===== src/rtl/lab3_x_feeder_if.sv =====
// Operand/handshake bundle between the x feeder and the 5-input function block.
// master = feeder side, slave = consumer/stimulus side.
interface lab3_x_feeder_if #(
    parameter int WIDTH = 5
);
    logic             mode;
    logic             sin_valid;
    logic             sin_start;
    logic             sin_data;
    logic             x_ready;
    logic [WIDTH-1:0] x;
    logic             x_valid;
    logic             busy;
    logic [7:0]       frame_cnt;
    logic             ovr;
    logic             done;
    logic             perr;

    modport master (
        input  mode, sin_valid, sin_start, sin_data, x_ready,
        output x, x_valid, busy, frame_cnt, ovr, done, perr
    );

    modport slave (
        output mode, sin_valid, sin_start, sin_data, x_ready,
        input  x, x_valid, busy, frame_cnt, ovr, done, perr
    );
endinterface


===== src/rtl/lab3_x_feeder.sv =====
// Operand feeder: serial MSB-first frame assembly or exhaustive 0..SWEEP_LAST sweep.
// Optional macro LAB3_FEEDER_PARITY_EN adds a trailing even-parity bit to serial frames.
//
// state   | meaning
// --------+-----------------------------------------------------------
// S_IDLE  | nothing pending; mode and frame starts are sampled here
// S_SHIFT | collecting serial frame bits
// S_HOLD  | serial word presented on x, waiting for handshake
// S_SWEEP | presenting sweep counter on x, advancing per handshake
module lab3_x_feeder #(
    parameter int WIDTH      = 5,
    parameter int SWEEP_LAST = 31
) (
    input  logic               clk,
    input  logic               rst_n,
    lab3_x_feeder_if.master    bus
);

    typedef enum logic [1:0] {
        S_IDLE  = 2'd0,
        S_SHIFT = 2'd1,
        S_HOLD  = 2'd2,
        S_SWEEP = 2'd3
    } state_t;

`ifdef LAB3_FEEDER_PARITY_EN
    localparam int FRAME_BITS = WIDTH + 1;
`else
    localparam int FRAME_BITS = WIDTH;
`endif
    localparam int CNT_W = 3;
    localparam logic [CNT_W-1:0] LAST_IDX = CNT_W'(FRAME_BITS - 1);

    state_t                r_state;
    state_t                w_state_nxt;
    logic [FRAME_BITS-2:0] r_shreg;
    logic [CNT_W-1:0]      r_bitcnt;
    logic [WIDTH-1:0]      r_x;
    logic [7:0]            r_frame_cnt;
    logic                  r_ovr;
    logic                  r_done;
    logic                  r_perr;

    logic [FRAME_BITS-1:0] w_next_shreg;
    logic [WIDTH-1:0]      w_word;
    logic                  w_par_ok;
    logic                  w_start;
    logic                  w_hs;
    logic                  w_frame_end;
    logic                  w_sweep_end;

    logic                  w_x_valid;
    logic                  w_busy;
    logic                  w_load_first;
    logic                  w_shift_in;
    logic                  w_commit;
    logic                  w_ovr_evt;
    logic                  w_perr_evt;
    logic                  w_sweep_init;
    logic                  w_sweep_inc;
    logic                  w_done_evt;

    assign w_next_shreg = {r_shreg, bus.sin_data};
    assign w_start      = bus.sin_valid & bus.sin_start;
    assign w_hs         = bus.x_ready & ((r_state == S_HOLD) | (r_state == S_SWEEP));
    assign w_frame_end  = (r_state == S_SHIFT) & bus.sin_valid & ~bus.sin_start
                          & (r_bitcnt == LAST_IDX);
    assign w_sweep_end  = (r_x == WIDTH'(SWEEP_LAST));

`ifdef LAB3_FEEDER_PARITY_EN
    // Data sits above the parity bit; even parity means the whole frame XORs to 0.
    assign w_word   = w_next_shreg[FRAME_BITS-1 -: WIDTH];
    assign w_par_ok = ~(^w_next_shreg);
`else
    assign w_word   = w_next_shreg;
    assign w_par_ok = 1'b1;
`endif

    always_ff @(posedge clk or negedge rst_n) begin
        if (!rst_n) begin
            r_state <= S_IDLE;
        end else begin
            r_state <= w_state_nxt;
        end
    end

    always_comb begin
        w_state_nxt = r_state;
        case (r_state)
            S_IDLE: begin
                if (bus.mode) begin
                    w_state_nxt = S_SWEEP;
                end else if (w_start) begin
                    w_state_nxt = S_SHIFT;
                end
            end
            S_SHIFT: begin
                if (w_frame_end) begin
                    w_state_nxt = w_par_ok ? S_HOLD : S_IDLE;
                end
            end
            S_HOLD: begin
                if (w_hs) begin
                    w_state_nxt = w_start ? S_SHIFT : S_IDLE;
                end
            end
            S_SWEEP: begin
                if (w_hs && w_sweep_end) begin
                    w_state_nxt = S_IDLE;
                end
            end
            default: w_state_nxt = S_IDLE;
        endcase
    end

    always_comb begin
        w_x_valid    = (r_state == S_HOLD) || (r_state == S_SWEEP);
        w_busy       = (r_state != S_IDLE);
        w_load_first = 1'b0;
        w_shift_in   = 1'b0;
        w_commit     = 1'b0;
        w_ovr_evt    = 1'b0;
        w_perr_evt   = 1'b0;
        w_sweep_init = 1'b0;
        w_sweep_inc  = 1'b0;
        w_done_evt   = 1'b0;
        case (r_state)
            S_IDLE: begin
                if (bus.mode) begin
                    w_sweep_init = 1'b1;
                end else if (w_start) begin
                    w_load_first = 1'b1;
                end
            end
            S_SHIFT: begin
                if (w_start) begin
                    w_load_first = 1'b1;
                end else if (w_frame_end) begin
                    w_commit   = w_par_ok;
                    w_perr_evt = ~w_par_ok;
                end else if (bus.sin_valid) begin
                    w_shift_in = 1'b1;
                end
            end
            S_HOLD: begin
                if (w_hs && w_start) begin
                    w_load_first = 1'b1;
                end else if (bus.sin_valid) begin
                    w_ovr_evt = 1'b1;
                end
            end
            S_SWEEP: begin
                if (w_hs) begin
                    w_done_evt  = w_sweep_end;
                    w_sweep_inc = ~w_sweep_end;
                end
            end
            default: ;
        endcase
    end

    always_ff @(posedge clk or negedge rst_n) begin
        if (!rst_n) begin
            r_shreg     <= '0;
            r_bitcnt    <= '0;
            r_x         <= '0;
            r_frame_cnt <= '0;
            r_ovr       <= 1'b0;
            r_done      <= 1'b0;
            r_perr      <= 1'b0;
        end else begin
            r_ovr  <= w_ovr_evt;
            r_done <= w_done_evt;
            r_perr <= w_perr_evt;
            if (w_hs) begin
                r_frame_cnt <= r_frame_cnt + 8'd1;
            end
            if (w_load_first) begin
                r_shreg  <= (FRAME_BITS-1)'(bus.sin_data);
                r_bitcnt <= CNT_W'(1);
            end else if (w_shift_in) begin
                r_shreg  <= w_next_shreg[FRAME_BITS-2:0];
                r_bitcnt <= r_bitcnt + CNT_W'(1);
            end else if (w_commit || w_perr_evt) begin
                r_shreg  <= '0;
                r_bitcnt <= '0;
            end
            if (w_commit) begin
                r_x <= w_word;
            end else if (w_sweep_init) begin
                r_x <= '0;
            end else if (w_sweep_inc) begin
                r_x <= r_x + WIDTH'(1);
            end
        end
    end

    assign bus.x         = r_x;
    assign bus.x_valid   = w_x_valid;
    assign bus.busy      = w_busy;
    assign bus.frame_cnt = r_frame_cnt;
    assign bus.ovr       = r_ovr;
    assign bus.done      = r_done;
    assign bus.perr      = r_perr;

endmodule

===== src/flat_wrapper.sv =====
// flat-port wrapper written by rule: the top's interface ports become plain ports
module lab3_x_feeder_flat 
#(
    parameter int WIDTH      = 5,
    parameter int SWEEP_LAST = 31
)
  (clk, rst_n, bus_mode, bus_sin_valid, bus_sin_start, bus_sin_data, bus_x_ready, bus_x, bus_x_valid, bus_busy, bus_frame_cnt, bus_ovr, bus_done, bus_perr);
  lab3_x_feeder_if #(.WIDTH(WIDTH)) bus_i ();
  input  logic clk;
  input  logic rst_n;
  input wire logic [$bits(bus_i.mode)-1:0] bus_mode;
  input wire logic [$bits(bus_i.sin_valid)-1:0] bus_sin_valid;
  input wire logic [$bits(bus_i.sin_start)-1:0] bus_sin_start;
  input wire logic [$bits(bus_i.sin_data)-1:0] bus_sin_data;
  input wire logic [$bits(bus_i.x_ready)-1:0] bus_x_ready;
  output wire logic [$bits(bus_i.x)-1:0] bus_x;
  output wire logic [$bits(bus_i.x_valid)-1:0] bus_x_valid;
  output wire logic [$bits(bus_i.busy)-1:0] bus_busy;
  output wire logic [$bits(bus_i.frame_cnt)-1:0] bus_frame_cnt;
  output wire logic [$bits(bus_i.ovr)-1:0] bus_ovr;
  output wire logic [$bits(bus_i.done)-1:0] bus_done;
  output wire logic [$bits(bus_i.perr)-1:0] bus_perr;
  assign bus_i.mode = bus_mode;
  assign bus_i.sin_valid = bus_sin_valid;
  assign bus_i.sin_start = bus_sin_start;
  assign bus_i.sin_data = bus_sin_data;
  assign bus_i.x_ready = bus_x_ready;
  assign bus_x = bus_i.x;
  assign bus_x_valid = bus_i.x_valid;
  assign bus_busy = bus_i.busy;
  assign bus_frame_cnt = bus_i.frame_cnt;
  assign bus_ovr = bus_i.ovr;
  assign bus_done = bus_i.done;
  assign bus_perr = bus_i.perr;
  lab3_x_feeder #(.WIDTH(WIDTH), .SWEEP_LAST(SWEEP_LAST)) u_core (.clk(clk), .rst_n(rst_n), .bus(bus_i));
endmodule

===== config.mk =====
export PLATFORM = ihp-sg13g2
export DESIGN_NAME = lab3_x_feeder_flat
export DESIGN_NICKNAME = d
export VERILOG_FILES = /design/src/rtl/lab3_x_feeder_if.sv /design/src/rtl/lab3_x_feeder.sv /design/src/flat_wrapper.sv
export SDC_FILE = /design/constraint.sdc
export NUM_CORES = 1
export LEC_CHECK = 0
export ABC_AREA = 0
export ABC_CLOCK_PERIOD_IN_PS = 1850
export BUFFER_PORTS_ARGS = -buffer_cell sg13g2_buf_2
export CORE_MARGIN = 20
export CORE_UTILIZATION = 50
export CTS_CLUSTER_SIZE = 8
export DETAILED_ROUTE_END_ITERATION = 8
export HOLD_SLACK_MARGIN = 0.03
export PLACE_DENSITY = 0.71
export SYNTH_ARGS = -nofsm -noshare
export SYNTH_HDL_FRONTEND = slang
export SYNTH_SLANG_ARGS = --single-unit
export TNS_END_PERCENT = 1

===== constraint.sdc =====
create_clock -name clk -period 1.85 [get_ports clk]
set_clock_uncertainty 0.15 [all_clocks]
set_input_delay 0.0925 -clock clk [delete_from_list [all_inputs] [get_ports clk]]
set_output_delay 0.0925 -clock clk [all_outputs]
set_load 0.05 [all_outputs]

==> results of run 1 <==
-- final timing paths --
kind / from / endpoint / slack (ns)
worst max register to register: u_core.r_state[1] / u_core.bus.frame_cnt[7] / 0.41
worst min-delay path: bus_sin_valid / u_core.r_bitcnt[2] / 0.05
min in group asynchronous: rst_n / u_core.r_shreg[2] / 0.31
worst min register to register: u_core.bus.frame_cnt[7] / u_core.bus.frame_cnt[7] / 0.13
max in group asynchronous: rst_n / u_core.r_bitcnt[0] / 0.94
worst max-delay path: u_core.r_state[1] / u_core.bus.frame_cnt[7] / 0.41
-- tightest hold or removal path, stage by stage --
cell     delay (ns)
buf_2          0.07
inv_1          0.05
nor4_2         0.06
a22oi_1        0.07
inv_1          0.03
-- cell usage after synthesis, types with 2 or more instances --
cell	n
a21o_1	2
and4_1	2
nor2_1	6
o21ai_1	16
nand3b_1	2
and2_1	9
nand3_1	5
a21oi_1	5
nand2b_1	2
buf_8	2
xnor2_1	5
nand4_1	2
inv_1	10
a22oi_1	4
xor2_1	4
dfrbpq_1	24
nand2_1	13
-- metal layers --
layer	wire length (um)	vias to the layer above
Metal1	-	502
Metal2	2060	396
Metal3	1460	10
Metal4	37	0
Metal5	0	-
-- kinds of logic (layout without fill, tap and decap cells) --
kind of cell	count (synthesis)	count (layout)	synth area share
other	1	1	0.00335
xor gates and xnor gates	9	9	0.0604
muxes	1	1	0.00838
and+or+nand+nor	47	47	0.204
AOI/OAI and AO/OA	28	28	0.127
buffers and inverters	14	47	0.0545
DFF	24	24	0.543
-- report_power, final --
| part | switching [mW] | internal, mW |
|---|---|---|
| Combinational | 0.309 | 0.169 |
| Sequential | 0.113 | 0.915 |
| Clock | 0.100 | 0.0541 |
-- area by class of cell --
class / instances / area (um^2) / share of cell area
Tie cell: 1 / 7.26 / 0.00294
Multi-Input combinational cell: 85 / 864 / 0.350
Sequential cell: 24 / 1180 / 0.477
Clock buffer: 5 / 45.4 / 0.0184
Timing Repair Buffer: 32 / 319 / 0.130
Inverter: 10 / 54.4 / 0.0221
-- registers in the layout, indices dropped and copies added (netlist names) --
signal                cells
u_core.bus.done           1
u_core.r_shreg            4
u_core.r_state            2
u_core.bus.frame_cnt      8
u_core.r_bitcnt           3
u_core.bus.x              5
u_core.bus.ovr            1
-- repair_timing --
item,4_1_cts,5_1_grt
setup buffers,0,0
hold endpoints to repair,9,0
endpoints found under the setup margin,0,0
hold buffers,5,0
-- layout by cell type (no fill, tap or decap), types with 2 or more instances in the layout --
| cell type | count |
|---|---|
| buf_2 | 28 |
| dfrbpq_1 | 24 |
| o21ai_1 | 16 |
| nand2_1 | 13 |
| inv_1 | 10 |
| and2_1 | 9 |
| nor2_1 | 6 |
| nand3_1 | 5 |
| a21oi_1 | 5 |
| xnor2_1 | 5 |
| dlygate4sd3_1 | 5 |
| a22oi_1 | 4 |
| xor2_1 | 4 |
| buf_1 | 4 |
| nand4_1 | 2 |
| nand3b_1 | 2 |
| nand2b_1 | 2 |
| a21o_1 | 2 |
| and4_1 | 2 |
-- metrics by stage --
step                utilization  hold WS (ns)  setup slack (ns)  cells
floorplan                     -        0.0136             0.390    124
global placement          0.592         0.119             0.484    147
detailed placement        0.592         0.121             0.438    147
CTS                       0.625        0.0427             0.412    157
global route              0.625        0.0527             0.337    157
finish                    0.625        0.0484             0.411    157
==> flow_summary.ini, run 1 <==
[timing]
tightest_slew_ns = 0.248
grt_setup_unrepaired = no
pins_over_their_fanout_limit = 0
fin_crit_period_ns = 1.44
tns_ns = 0
timing.final.max_slew_violations = 0
maxSlewHeadroom = 0.901
report.final.hold_viol_count = 0
clock.fmax_mhz = 695
final_min_period_over_clock_period = 0.778
setup_viol_count_final = 0

[worst_setup_path]
worst_path_largest_cell_delay_ns = 0.25
cp_cell_sequence = buf_1, and2_1, and4_2, and4_1, nand2_2, xnor2_1
critPathCaptureType = flop
worst-r2r-cell-count = 6
critPathBufInv = 1
criticalPathCategory = reg -> reg
path_max_fanout = 7
cp.depth = 6
startpoint_type = flop
critical_path_required_ns = 1.78
worst_path_max_delay_cell = and4_2
worst_ep_arrival_time_ns = 1.37
timing.critical_path.max_delay_family = simple AND/OR/NAND/NOR gates

[clocking]
clkSinkCount = 24
clock_tree.root_cell = buf_2
cts_tree = done
htree_num_levels = 2
insertion_delay_ns = 0.20
cts_made_buffers = 5
cts_buffer_depth = 2
cts.clk_slew.worst_paths_ns = 0.07
cts_repair_resize_count = 0

[die]
die-height_um = 106
die_area_um2 = 11200
core_area_um2 = 3950
floorplan.io_pins = 25
dieWidth_um = 106
rows = 16
tapcell.inserted = 0
initial_utilization = 0.548

[yosys]
synth_warnings = 1
ys_seq_elements = 24
synth.net_count = 131
yosys.area.top_type = dfrbpq_1
post_synthesis_instance_area_um2 = 2160
synthesis.instances = 124
yosysTopAreaCellShare = 0.543
synth_flop_cell = dfrbpq_1
netlist-cell-type-count = 28
synth_area_per_cell_um2 = 17.5
yosys-top-cells-area = dfrbpq_1, o21ai_1, nand2_1
synth-seq-area-share = 0.543

[routing]
drcViolationCount = 0
via_count_of_the_routed_design = 908
wire_per_inst_um = 22.7
vias_per_cell = 5.78
detail_route.first_pass.iterations = 4
detailedRoute.firstIterationViolations = 60
drtAntennaViolNets = 0
drt_wl_total_mm = 3.56

[worst_hold_path]
hold_class = in -> reg
timing.hold.worst_path_depth = 5

[cells_and_area]
final.fill_count = 199
antenna-diode-count = 0
finalInstanceArea_um2 = 2470
syn2layout_area_growth_pct = 13.9
design.final.nets = 166
drive_above_1_share = 0.204

[global_routing]
globalRoutemetal3Util = 0.0717
leftover_overflow_at_the_end_of_global_routing = 0
first_pass_grt_wire_length_mm = 5.68
grt_busiest_layer = Metal2
grt_util_all_layers = 0.0481
grt_max_degree = 9
groute.layer.metal2.usage = 0.128
grt_pass1_vias = 923
global_route.usage.metal4 = 0
antenna_violations_before_repair = 0

[power]
worst_ir_drop_vdd_mv = 4.55
total_power_mw = 1.66
cellLeakagePower_nw = 106
power_per_cell_area_nw_per_um2 = 673

[run]
max-cap-violations = 0

[placement]
portBuffers = 23
gp_congestion = 0.484
placed_area_um2 = 2340
hpwlAfterDp_mm = 2.86

[run_status]
run_status = completed
Power figures use the tool's default switching activity.
==> inputs of run 2 (changes only) <==
--- a/config.mk
+++ b/config.mk
@@ -5,15 +5,15 @@
 export SDC_FILE = /design/constraint.sdc
 export NUM_CORES = 1
 export LEC_CHECK = 0
-export ABC_AREA = 0
-export ABC_CLOCK_PERIOD_IN_PS = 1850
+export ABC_AREA = 1
+export ABC_CLOCK_PERIOD_IN_PS = 1300
 export BUFFER_PORTS_ARGS = -buffer_cell sg13g2_buf_2
 export CORE_MARGIN = 20
 export CORE_UTILIZATION = 50
 export CTS_CLUSTER_SIZE = 8
 export DETAILED_ROUTE_END_ITERATION = 8
 export HOLD_SLACK_MARGIN = 0.03
-export PLACE_DENSITY = 0.71
+export PLACE_DENSITY = 0.73
 export SYNTH_ARGS = -nofsm -noshare
 export SYNTH_HDL_FRONTEND = slang
 export SYNTH_SLANG_ARGS = --single-unit
==> constraint.sdc (replaced) <==
create_clock -name clk -period 1.3 [get_ports clk]
set_clock_uncertainty 0.15 [all_clocks]
set_input_delay 0.065 -clock clk [delete_from_list [all_inputs] [get_ports clk]]
set_output_delay 0.065 -clock clk [all_outputs]
set_load 0.05 [all_outputs]
==> run 2 against run 1 <==
Compared with the run above:
- largest power group unchanged
- first-iteration DRC count decreased by 10%
- clock-buffer cell count increased by 3
- via count increased by 21%
- clock power increased by 66%
- critical endpoint unchanged
- synthesized area increased by 5.6%
- combinational power increased by 120%
- flip-flop and latch count unchanged
- synthesized cell count increased by 27%
- global-route usage increased by 0.24 points
- setup slack got worse by 0.31 ns
- critical path depth increased by 3
- utilization increased by 0.91 points
==> flow_summary.ini, run 2 <==
[yosys]
synth_simple_gate_area_frac = 0.275
post_synthesis_instance_area_um2 = 2290
synth_compound_gate_area_share = 0.0889
synth_top_cells_by_count = nand2_1, dfrbpq_1, inv_1
synth_flop_cell = dfrbpq_1
post-synth-top-count-cell = nand2_1
post_synth_mux_area_share = 0
synth.net_count = 165
synth_area_per_cell_um2 = 14.5
synth-seq-area-share = 0.514
yosysTopAreaCellShare = 0.514
synthesis.instances = 158
yosys-top-cells-area = dfrbpq_1, nand2_1, inv_1
combinational_family_with_the_most_area_after_synthesis = simple AND/OR/NAND/NOR gates
yosys.area.top_type = dfrbpq_1
synth_xor_xnor_area_share = 0.0508
synth_warnings = 1
ys_seq_elements = 24
netlist-cell-type-count = 19

[clocking]
clock_tree.root_cell = buf_2
cts.clk_slew.worst_paths_ns = 0.07
cts_made_buffers = 5
insertion_delay_ns = 0.19
cts_tree = done
cts_buffer_depth = 2
htree_num_levels = 2
clkSinkCount = 24

[timing]
tightest_slew_ns = 0.231
grt_setup_unrepaired = yes
clock.fmax_mhz = 831
setup_slack_ns = 0.0961
maxSlewHeadroom = 0.908
setup_viol_count_final = 0
report.final.hold_viol_count = 0
fin_crit_period_ns = 1.20
pins_over_their_fanout_limit = 0
final_min_period_over_clock_period = 0.926
timing.final.max_slew_violations = 0

[global_routing]
leftover_overflow_at_the_end_of_global_routing = 0
antenna_violations_before_repair = 0
grt_pass1_vias = 1123
first_pass_grt_wire_length_mm = 6.41
grt_util_all_layers = 0.0505
grt_max_degree = 9

[routing]
drt_wl_total_mm = 3.88
wirelength_metal2_mm = 2.05
wire_per_inst_um = 19.3
dr.max_layer_used = Metal4
detailedRoute.firstIterationViolations = 54
drcViolationCount = 0
via_count_of_the_routed_design = 1098
detail_route.first_pass.iterations = 4
metal4WireLength_um = 81
routed-wl-metal3_mm = 1.74
vias_per_cell = 5.46
drtAntennaViolNets = 0

[cells_and_area]
layout.cells.most_common = nand2_1
post-route-util = 0.634
syn2layout_area_growth_pct = 19.7
design.final.nets = 207
final.fill_count = 226
antenna-diode-count = 0
largest_register_ffs = 8
commonest_cells_after_routing_fill_and_taps_aside = nand2_1, buf_2, inv_1
drive_above_1_share = 0.214

[worst_setup_path]
worst_path_max_delay_cell = dlygate4sd3_1
startpoint_type = input port
worst_ep_arrival_time_ns = 1.14
timing.critical_path.max_delay_family = simple AND/OR/NAND/NOR gates
cp.depth = 9
cp_cell_sequence = dlygate4sd3_1, buf_2, nand2_2, nor2_2, nand3_1, buf_4, nor3_2, nand3_1, nand2_1
critPathBufInv = 3
worst-r2r-cell-count = 8
crit_path_frequent_cell = nand3_1
critPathCaptureType = flop
criticalPathCategory = in -> reg
worst_path_largest_cell_delay_ns = 0.35
path_max_fanout = 4
critical_path_required_ns = 1.24

[power]
cellLeakagePower_nw = 113
total_power_mw = 2.81
worst_ir_drop_vdd_mv = 11.5
power_per_cell_area_nw_per_um2 = 1030

[placement]
portBuffers = 23
hpwlAfterDp_mm = 2.94
dpl_worst_slack_ns = 0.0849
gp_congestion = 0.494

[die]
initial_utilization = 0.529
floorplan.io_pins = 25
die-height_um = 108
rows = 17
tapcell.inserted = 0
core_area_um2 = 4320
die_area_um2 = 11600
dieWidth_um = 108

[run]
max-cap-violations = 0

[run_status]
run_status = completed

[worst_hold_path]
timing.hold.worst_path_depth = 5
hold_class = in -> reg
## run 2: changes by cell type after synthesis, moves of 3 or more
cell / previous run / this run
a21oi_1: 5 / 8
a22oi_1: 4 / 0
o21ai_1: 16 / 13
nand2_1: 13 / 46
inv_1: 10 / 23
nor2b_1: 1 / 4
and2_1: 9 / 0
nand3_1: 5 / 12
## run 2: routing by layer
layer   GRT usage  vias up
Metal1          -      593
Metal2      0.127      493
Metal3     0.0810       12
Metal4          0        0
Metal5          0        -
## run 2: worst min-delay path, cell delays in order
cell,delay (ns)
buf_2,0.06
nand2_1,0.06
a21oi_1,0.07
nand3_1,0.05
nand2_1,0.05
## run 2: final timing paths
| path | from | endpoint | slack (ns) |
|---|---|---|---|
| min reg2reg | u_core.bus.frame_cnt[3] | u_core.bus.frame_cnt[3] | 0.16 |
| min | bus_sin_start | u_core.r_state[0] | 0.04 |
| min in group asynchronous | rst_n | u_core.bus.x[0] | 0.31 |
| max | bus_x_ready | u_core.bus.frame_cnt[7] | 0.1 |
| max reg2reg | u_core.bus.x[1] | u_core.bus.x[4] | 0.12 |
| max in group asynchronous | rst_n | u_core.r_bitcnt[2] | 0.39 |
## run 2: logic make-up (layout without fill, tap and decap cells)
group                     count (synthesis)  in the layout
buffers and inverters                    25             68
xor gates and xnor gates                  8              8
and+or+nand+nor                          78             78
other                                     1              1
DFF                                      24             24
AOI/OAI and AO/OA                        22             22
## run 2: power by group
part           switching, mW  internal, mW
Sequential             0.164          1.36
Clock                  0.152         0.103
Combinational          0.669         0.368
Total                  0.985          1.83
## run 2: area by class of cell
class / instances / area (um^2) / share of cell area
inverters: 23 / 127 / 0.0464
multi-input cells: 108 / 974 / 0.356
flip-flops and latches: 24 / 1180 / 0.432
tie cells: 1 / 7.26 / 0.00265
clock buffers: 8 / 67.1 / 0.0245
repair buffers: 37 / 379 / 0.139
## run 2: what timing repair did
action,in CTS,in global routing
hold buffers,7,0
endpoints found under the setup margin,0,10
endpoints found under the hold margin,12,0
gates resized for setup,0,8
setup buffers,0,2
## run 2: through the flow
stage	hold slack (ns)	TNS, ns	cell area [um^2]	cells
floorplan	-0.0139	0	2290	158
global placement	0.0761	0	2500	184
detailed placement	0.0724	0	2500	184
CTS	0.0301	0	2690	199
global route	0.0348	-0.0152	2740	201
finish	0.0386	0	2740	201
